$ cat config.mk
export PLATFORM = ihp-sg13g2
export DESIGN_NAME = nibble_serial_subtractor
export DESIGN_NICKNAME = d
export VERILOG_FILES = /design/src/rtl/nibble_serial_subtractor_pkg.sv /design/src/rtl/nibble_serial_subtractor_bla4.sv /design/src/rtl/nibble_serial_subtractor.sv
export SDC_FILE = /design/constraint.sdc
export NUM_CORES = 1
export LEC_CHECK = 0
export ABC_AREA = 1
export BUFFER_PORTS_ARGS = -buffer_cell sg13g2_buf_2
export CORE_MARGIN = 20
export CORE_UTILIZATION = 28
export CTS_CLUSTER_DIAMETER = 120
export DETAILED_ROUTE_END_ITERATION = 12
export PLACE_DENSITY = 0.54
export SYNTH_ARGS = -nofsm -noshare
export SYNTH_HDL_FRONTEND = slang
export SYNTH_HIERARCHICAL = 1
export SYNTH_SLANG_ARGS = --single-unit
$ cat constraint.sdc
create_clock -name clk -period 4.9 [get_ports clk]
set_clock_uncertainty 0.15 [all_clocks]
set_input_delay 0 -clock clk [delete_from_list [all_inputs] [get_ports clk]]
set_output_delay 0 -clock clk [all_outputs]
set_load 0.01 [all_outputs]
$ cat src/rtl/nibble_serial_subtractor_pkg.sv
// Shared arithmetic definitions for the nibble-serial datapaths.
// Holds the FSM state type and the slice geometry helpers.
package arith_pkg;

    localparam int SLICE_W = 4;

    typedef enum logic [1:0] {
        IDLE,
        RUN,
        DONE
    } state_e;

    function automatic int slice_count(input int width);
        return width / SLICE_W;
    endfunction

endpackage

$ cat src/rtl/nibble_serial_subtractor_bla4.sv
// 4-bit borrow-lookahead subtract cell: d = a - b - bin.
// Every internal borrow is a flat sum of products of g/p terms.
module bla4
    import arith_pkg::*;
(
    input  logic [3:0] a,
    input  logic [3:0] b,
    input  logic       bin,
    output logic [3:0] d,
    output logic       bout
);

    logic [3:0] g;
    logic [3:0] p;
    logic [4:0] c;

    assign g = ~a & b;
    assign p = ~(a ^ b);

    assign c[0] = bin;
    assign c[1] = g[0]
                | (p[0] & bin);
    assign c[2] = g[1]
                | (p[1] & g[0])
                | (p[1] & p[0] & bin);
    assign c[3] = g[2]
                | (p[2] & g[1])
                | (p[2] & p[1] & g[0])
                | (p[2] & p[1] & p[0] & bin);
    assign c[4] = g[3]
                | (p[3] & g[2])
                | (p[3] & p[2] & g[1])
                | (p[3] & p[2] & p[1] & g[0])
                | (p[3] & p[2] & p[1] & p[0] & bin);

    assign d    = a ^ b ^ c[3:0];
    assign bout = c[4];

endmodule

$ cat src/rtl/nibble_serial_subtractor.sv
// Multi-cycle WIDTH-bit subtractor, one 4-bit slice per cycle,
// LSB first, with valid/ready on both operand and result sides.
module nibble_serial_subtractor
    import arith_pkg::*;
#(
    parameter int WIDTH = 16
) (
    input  logic             clk,
    input  logic             rst_n,
    input  logic             in_valid,
    output logic             in_ready,
    input  logic [WIDTH-1:0] a,
    input  logic [WIDTH-1:0] b,
    input  logic             bin,
    output logic             out_valid,
    input  logic             out_ready,
    output logic [WIDTH-1:0] diff,
    output logic             bout,
    output logic             ovf
);

    localparam int NSLICE = slice_count(WIDTH);
    localparam int IDX_W  = (NSLICE > 1) ? $clog2(NSLICE) : 1;
    localparam logic [IDX_W-1:0] IDX_LAST = IDX_W'(NSLICE - 1);

    state_e           state_q, state_d;
    logic [IDX_W-1:0] idx_q, idx_d;
    logic [WIDTH-1:0] a_q, a_d;
    logic [WIDTH-1:0] b_q, b_d;
    logic             brw_q, brw_d;
    logic [WIDTH-1:0] diff_q, diff_d;
    logic             bout_q, bout_d;
    logic             ovf_q, ovf_d;

    logic [SLICE_W-1:0] a_sl;
    logic [SLICE_W-1:0] b_sl;
    logic [SLICE_W-1:0] d_sl;
    logic               bo_sl;

    // Single shared cell; operands steered by the slice index.
    always_comb begin
        a_sl = '0;
        b_sl = '0;
        for (int i = 0; i < NSLICE; i++) begin
            if (idx_q == IDX_W'(i)) begin
                a_sl = a_q[i*SLICE_W +: SLICE_W];
                b_sl = b_q[i*SLICE_W +: SLICE_W];
            end
        end
    end

    bla4 u_bla4 (
        .a    (a_sl),
        .b    (b_sl),
        .bin  (brw_q),
        .d    (d_sl),
        .bout (bo_sl)
    );

    always_comb begin
        state_d = state_q;
        idx_d   = idx_q;
        a_d     = a_q;
        b_d     = b_q;
        brw_d   = brw_q;
        diff_d  = diff_q;
        bout_d  = bout_q;
        ovf_d   = ovf_q;
        unique case (state_q)
            IDLE: begin
                if (in_valid) begin
                    a_d     = a;
                    b_d     = b;
                    brw_d   = bin;
                    idx_d   = '0;
                    state_d = RUN;
                end
            end
            RUN: begin
                for (int i = 0; i < NSLICE; i++) begin
                    if (idx_q == IDX_W'(i)) begin
                        diff_d[i*SLICE_W +: SLICE_W] = d_sl;
                    end
                end
                brw_d = bo_sl;
                if (idx_q == IDX_LAST) begin
                    idx_d   = '0;
                    state_d = DONE;
                    bout_d  = bo_sl;
                    // d_sl[3] is the diff MSB being written this edge.
                    ovf_d   = (a_q[WIDTH-1] != b_q[WIDTH-1])
                           && (d_sl[SLICE_W-1] != a_q[WIDTH-1]);
                end else begin
                    idx_d = idx_q + IDX_W'(1);
                end
            end
            DONE: begin
                if (out_ready) begin
                    state_d = IDLE;
                end
            end
            default: begin
                state_d = IDLE;
            end
        endcase
    end

    always_ff @(posedge clk or negedge rst_n) begin
        if (!rst_n) begin
            state_q <= IDLE;
            idx_q   <= '0;
            a_q     <= '0;
            b_q     <= '0;
            brw_q   <= 1'b0;
            diff_q  <= '0;
            bout_q  <= 1'b0;
            ovf_q   <= 1'b0;
        end else begin
            state_q <= state_d;
            idx_q   <= idx_d;
            a_q     <= a_d;
            b_q     <= b_d;
            brw_q   <= brw_d;
            diff_q  <= diff_d;
            bout_q  <= bout_d;
            ovf_q   <= ovf_d;
        end
    end

    assign in_ready  = (state_q == IDLE);
    assign out_valid = (state_q == DONE);
    assign diff      = diff_q;
    assign bout      = bout_q;
    assign ovf       = ovf_q;

endmodule

==> results of run 1 <==
## placed cells by master, fill, tap and decap left out
cell type	Yosys	routed
nor2b_1	5	5
nand2_1	76	76
inv_1	40	41
inv_2	5	5
nor2_2	6	6
xnor2_1	6	6
nand2_2	10	10
o21ai_1	51	51
buf_4	3	9
nand3_1	4	4
a21oi_1	9	9
and2_1	1	1
inv_4	1	1
dfrbpq_1	55	55
nor2_1	6	6
buf_2	1	56
a22oi_1	8	8
nand2b_1	5	5
buf_1	0	23
dlygate4sd3_1	0	39
## cell families (layout without fill, tap and decap cells)
logic type                Yosys count  count (layout)  synth area share
buffers and inverters              53             174            0.0825
DFF                                55              55             0.573
AOI/OAI and AO/OA                  68              68             0.134
xor gates and xnor gates            6               6            0.0185
and+or+nand+nor                   113             113             0.192
## cell type report
| type | count | area share |
|---|---|---|
| sequential | 55 | 0.447 |
| multi-input combinational | 187 | 0.269 |
| timing repair buffer | 118 | 0.218 |
| inverter | 46 | 0.0439 |
| clock buffer | 9 | 0.0217 |
| clock inverter | 1 | 0.000903 |
## sequential cells by signal, indices dropped and copies added, names as in the netlist
name     cells
a_q         16
b_q         16
bout         1
brw_q        1
diff        16
idx_q        2
ovf          1
state_q      2
## worst paths after layout
kind                                      start                  end  slack [ns]  cells after the start
setup reg to reg           idx_q[0]$_DFFE_PN0P_      ovf$_DFFE_PN0P_        3.06                     18
min in group asynchronous                 rst_n      ovf$_DFFE_PN0P_        0.21                      2
setup / recovery           idx_q[0]$_DFFE_PN0P_      ovf$_DFFE_PN0P_        3.06                     18
max in group asynchronous                 rst_n  diff[5]$_DFFE_PN0P_        3.73                      5
hold / removal               a_q[7]$_DFFE_PN0P_   a_q[7]$_DFFE_PN0P_        0.14                      2
hold reg to reg              a_q[7]$_DFFE_PN0P_   a_q[7]$_DFFE_PN0P_        0.14                      2
## power by group
group	internal [µW]	switching [µW]
clock	68.4	92.5
sequential	902	80.5
combinational	285	436
## cells in the mapped netlist, drive strengths merged
| cell type | n |
|---|---|
| nor2 | 12 |
| nand2 | 86 |
| xnor2 | 6 |
| a21oi | 9 |
| buf | 7 |
| nor2b | 5 |
| o21ai | 51 |
| nand3 | 4 |
| dfrbpq | 55 |
| a22oi | 8 |
| nand2b | 5 |
| inv | 46 |
| and2 | 1 |
## metal layers
| metal | track usage | part of all wire | up-vias |
|---|---|---|---|
| Metal4 | 0 | 0.0039 | 0 |
| Metal1 | - | - | 1218 |
| Metal3 | 0.0749 | 0.46 | 10 |
| Metal5 | 0 | 0 | - |
| Metal2 | 0.111 | 0.53 | 988 |
## worst max-delay path: stages, from the launching register on
cell and delay [ns]:
dfrbpq_1 0.27, inv_2 0.06, nor2_2 0.08, buf_1 0.18, nand2_1 0.08, and2_1 0.09
nand2_1 0.05, nor2_2 0.04, o21ai_1 0.12, nand2_1 0.08, nand2_2 0.05, nand2_2 0.06
nand3_1 0.05, nand2_1 0.07, inv_1 0.11, nand3_1 0.09, nand2_1 0.05, nand2_1 0.05
nand2_1 0.03
## metrics by stage
| step | hold slack [ns] | total power [µW] | worst slack, ns | instance area [µm²] | std cells |
|---|---|---|---|---|---|
| after floorplan | -0.0530 | 1470 | 3.33 | 4710 | 295 |
| after global placement | 0.0288 | 1680 | 3.14 | 5260 | 367 |
| after detailed placement | 0.0281 | 1690 | 3.07 | 5260 | 367 |
| after CTS | 0.146 | 1880 | 3.07 | 6030 | 416 |
| after global routing | 0.144 | 2000 | 2.92 | 6030 | 416 |
| final | 0.144 | 1860 | 3.06 | 6030 | 416 |
==> results.txt, run 1 <==
----------------------------------------------------
[Synth]
  Number of distinct library cells after synthesis ... 19
  Average cell area after synthesis ... 16.0 µm²
  Synth area leaders ... dfrbpq_1, nand2_1, o21ai_1
  Total of flip-flops plus latches after synthesis ... 55
  Synth Net Count ... 332
  Post-synth top area cell ... dfrbpq_1
  Post-synthesis instance area ... roughly 4700 µm²
  Sequential fraction of the synthesis area ... 0.573
  Gate Count Post-Synth ... around 300
  Number of warnings issued by yosys ... 4
  Synth top area share ... 0.573

[Clock tree]
  Cells resized by post-CTS repair ... 0
  Clock tree from TritonCTS ... built
  Clock insertion delay at the later pin of the skew report ... 0.24 ns
  Clock tree sinks ... 55
  Hold-fix buffers at CTS ... 39
  Number of setup buffers added after CTS ... 0
  CTS Root Cell ... buf_4
  CTS H-tree depth ... 3
  Clock transition time at the flip-flop clock pins of the worst setup and hold paths ... 0.05 ns
  TritonCTS buffer count ... 9
  Maximum root-to-sink buffer count ... 2

[Floorplanning]
  Number of tap cells inserted ... 0
  Die outline area ... 28800 µm²
  Number of rows in the core area ... 33
  I/O pin count ... 57
  Starting density of the core ... 0.292
  Core Footprint ... 16100 µm²
  Die Height ... 170 µm
  Horizontal die dimension ... 170 µm

[Detailed routing]
  DRC violations left ... 0
  Length of the first detailed-routing pass in iterations ... 4
  Final routed wirelength across all metal layers ... 9.33 mm
  Wirelength per Cell ... 22.4 µm
  Count of routing violations after the opening detailed-route iteration ... 67
  Number of vias per cell ... 5.33
  Routed wl Metal3 ... 4.33 mm
  Metal4 WL post-DR ... approximately 36 µm
  Length of routed wiring on Metal2 ... slightly below 5 mm
  Antenna Violating Nets Remaining ... 0
  Routed vias ... 2216

[Final layout]
  P&R area growth vs syn ... 28.1%
  Total number of nets in the final design ... 454
  FF/Latch Area ... 2690 µm²
  Multi-input gate area ... 1620 µm²
  Post-layout utilization of the core ... 0.374
  Ratio of cells with drive above 1 in the final layout ... 0.209
  Filler cell count in the final layout ... 1059
  Ant. Diodes ... 0

[Global routing]
  Remaining global-route overflow ... 0
  GRT Util Overall ... 0.0455
  Vias in the first global route ... 2378
  Largest net degree at the start of global routing ... 9
  Global-route wire length before repair ... between 10 and 15 mm
  Number of antenna violations at the first check in global routing ... 0

[Setup path]
  Maximum fanout encountered on the critical timing path ... 8
  Category of the most critical setup path ... register to register
  Worst endpoint data arrival time ... ~1.8 ns
  Nature of the critical path endpoint ... register
  Critical path launch point type ... register
  Required time reported for the critical path endpoint ... 4.88 ns

[Placement]
  Routability Congestion ... 0.506
  Buffers on Ports ... 56
  Detailed placer's ending HPWL ... 7.33 mm

[Timing]
  Pins over their fanout limit ... 0
  Post-route minimum period ... 1.84 ns
  Slew at the pin closest to its max-slew limit ... 0.260 ns
  Setup repair after global routing missed its margin ... false
  Final setup TNS ... 0 ns
  Fmax ... 0.544 GHz
  Count of endpoints failing setup in the final report ... 0
  Final-report hold violation count ... 0
  Crit share post-route ... 0.375
  Headroom to the max-slew limit ... 0.896
  Final max-slew violation count ... 0

[Power]
  Lkg Pwr ... 0.660 µW
  Total power divided by cell area ... 309 nW/µm²
  Worst IR drop on VDD ... 7.10 mV

[Hold path]
  Worst min-delay path class ... register to register

[Run]
  Number of maximum-capacitance constraint violations ... 0

[Outcome]
  Run status ... finished, final reports clean

----------------------------------------------------
Power figures use the tool's default switching activity.
==> run 2: changes to the inputs <==
--- a/config.mk
+++ b/config.mk
@@ -11,7 +11,7 @@
 export CORE_UTILIZATION = 28
 export CTS_CLUSTER_DIAMETER = 120
 export DETAILED_ROUTE_END_ITERATION = 12
-export PLACE_DENSITY = 0.54
+export PLACE_DENSITY = 0.55
 export SYNTH_ARGS = -nofsm -noshare
 export SYNTH_HDL_FRONTEND = slang
 export SYNTH_HIERARCHICAL = 1
==> constraint.sdc (replaced) <==
create_clock -name clk -period 1.5 [get_ports clk]
set_clock_uncertainty 0.15 [all_clocks]
set_input_delay 0 -clock clk [delete_from_list [all_inputs] [get_ports clk]]
set_output_delay 0 -clock clk [all_outputs]
set_load 0.01 [all_outputs]
==> run 2 against run 1 <==
The flow now finishes with violations (negative setup slack). Critical path depth decreased by 1. Clock-buffer cell count increased by 6. Worst hold slack got worse by 0.0022 ns. Maximum frequency increased by 17%. Cell count increased by 11%. First-iteration DRC count increased by 58%. Via count increased by 3.7%. Global-route usage increased by 0.20 points. Register-to-register slack got worse by 3.1 ns. Critical path type unchanged. Highest routed layer unchanged.
==> results.txt, run 2 (synthesis gave the netlist of run 1 again) <==
----------------------------------------------------
[Outcome]
  Run status ... finished with violations
  Violated checks ... negative setup slack

[Setup path]
  Nature of the critical path endpoint ... register
  Critical path launch point type ... register
  Required time reported for the critical path endpoint ... ~1.5 ns
  Maximum fanout encountered on the critical timing path ... 5
  Worst endpoint data arrival time ... 1.55 ns
  Category of the most critical setup path ... register to register

[Floorplanning]
  I/O pin count ... 57
  Horizontal die dimension ... 170 µm
  Core Footprint ... 16100 µm²
  Number of tap cells inserted ... 0
  Die Height ... approximately 170 µm
  Number of rows in the core area ... 33
  Die outline area ... 28800 µm²
  Starting density of the core ... 0.292

[Detailed routing]
  Length of the first detailed-routing pass in iterations ... 4
  Final routed wirelength across all metal layers ... 9.81 mm
  Antenna Violating Nets Remaining ... 0
  Wirelength per Cell ... 21.2 µm
  Number of vias per cell ... just under 5
  DRC violations left ... 0
  Routed vias ... about 2.3k
  Count of routing violations after the opening detailed-route iteration ... approximately 110

[Timing]
  Final setup TNS ... -0.367 ns
  Final max-slew violation count ... 0
  Headroom to the max-slew limit ... 0.912
  Slew at the pin closest to its max-slew limit ... 0.221 ns
  Final WS setup ... -0.0675 ns
  Crit share post-route ... 1.04
  Fmax ... 0.638 GHz
  Worst slack on hold paths ... between 0.1 and 0.15 ns
  Count of endpoints failing setup in the final report ... 11
  Pins over their fanout limit ... 0
  Setup repair after global routing missed its margin ... true
  Final-report hold violation count ... 0
  Post-route minimum period ... 1.57 ns

[Final layout]
  Ratio of cells with drive above 1 in the final layout ... 0.238
  Most frequent standard cell in the layout excluding fill and tap cells ... nand2_1
  Filler cell count in the final layout ... about 1.0k
  Total number of nets in the final design ... 494
  Ant. Diodes ... 0
  Top library cells by usage in the layout, fill and taps aside ... nand2_1, buf_2, buf_1
  P&R area growth vs syn ... 37.5%

[Clock tree]
  CTS H-tree depth ... 3
  TritonCTS buffer count ... 9
  CTS Root Cell ... buf_4
  Clock tree from TritonCTS ... built
  Clock transition time at the flip-flop clock pins of the worst setup and hold paths ... about 0.050 ns
  Clock insertion delay at the later pin of the skew report ... between 0.2 and 0.25 ns
  Maximum root-to-sink buffer count ... 2
  Clock tree sinks ... 55

[Hold path]
  Worst min-delay path class ... register to register

[Placement]
  Detailed placer's ending HPWL ... between 7 and 8 mm
  Worst slack, placed ... -0.0680 ns
  Routability Congestion ... 0.494
  Buffers on Ports ... 56

[Global routing]
  Number of antenna violations at the first check in global routing ... 0
  Remaining global-route overflow ... 0
  Largest net degree at the start of global routing ... 9
  Vias in the first global route ... 2462
  GRT Util Overall ... 0.0475
  Global-route wire length before repair ... approximately 15 mm

[Run]
  Number of maximum-capacitance constraint violations ... 0

----------------------------------------------------
[run 2: stage by stage]
| stage | area, µm² | utilization | std cells |
|---|---|---|---|
| after global routing | 6470 | 0.402 | 462 |
| after detailed placement | 5450 | 0.338 | 384 |
| after global placement | 5450 | 0.338 | 384 |
| after CTS | 6430 | 0.399 | 458 |
| after floorplan | 4720 | - | 295 |
| final | 6470 | 0.402 | 462 |
[run 2: worst paths after layout]
| path | depth (start not counted) | end | from | slack (ns) |
|---|---|---|---|---|
| worst max-delay path | 17 | ovf$_DFFE_PN0P_ | idx_q[0]$_DFFE_PN0P_ | -0.07 |
| worst min-delay path | 2 | diff[15]$_DFFE_PN0P_ | diff[15]$_DFFE_PN0P_ | 0.14 |
| worst max register to register | 17 | ovf$_DFFE_PN0P_ | idx_q[0]$_DFFE_PN0P_ | -0.07 |
| worst min register to register | 2 | diff[15]$_DFFE_PN0P_ | diff[15]$_DFFE_PN0P_ | 0.14 |
| max in group asynchronous | 4 | b_q[3]$_DFFE_PN0P_ | rst_n | 0.53 |
| min in group asynchronous | 2 | a_q[0]$_DFFE_PN0P_ | rst_n | 0.22 |
[run 2: critical path, stage by stage, from the launching register on]
cell and delay (ns):
dfrbpq_2 0.22, inv_2 0.04, nor2_2 0.09, nand2_1 0.09, and2_1 0.10, nand2_2 0.05
nor2_2 0.04, o21ai_1 0.13, nand2_1 0.09, nand2_2 0.05, nand2_2 0.05, nand3_1 0.05
nand2_2 0.08, inv_4 0.04, nand3_1 0.07, nand2_1 0.04, nand2_1 0.05, nand2_1 0.04
[run 2: layout make-up]
| cell class | count | area (µm²) | share of cell area |
|---|---|---|---|
| Sequential cell | 55 | 2700 | 0.417 |
| Clock buffer | 15 | 174 | 0.0269 |
| Inverter | 46 | 274 | 0.0423 |
| Multi-Input combinational cell | 187 | 1650 | 0.254 |
| Clock inverter | 1 | 5.44 | 0.000841 |
| Timing Repair Buffer | 158 | 1670 | 0.259 |
[run 2: routing by layer]
metal / wire (µm) / GRT usage / up-vias
Metal2: 5320 / 0.118 / 953
Metal5: 0 / 0 / -
Metal1: - / - / 1315
Metal3: 4370 / 0.0764 / 30
Metal4: 122 / 0 / 0
[run 2: what timing repair did]
item | CTS | global route
setup buffers | 19 | 9
gates cloned | 0 | 0
setup endpoints to repair | 11 | 18
gates resized for setup | 5 | 4
hold endpoints to repair | 40 | 0
hold buffers | 39 | 0
pin swaps | 8 | 12
Power of run 2 is not shown: default switching activity piles up to over one toggle a cycle in this logic, so the estimate is an artifact.
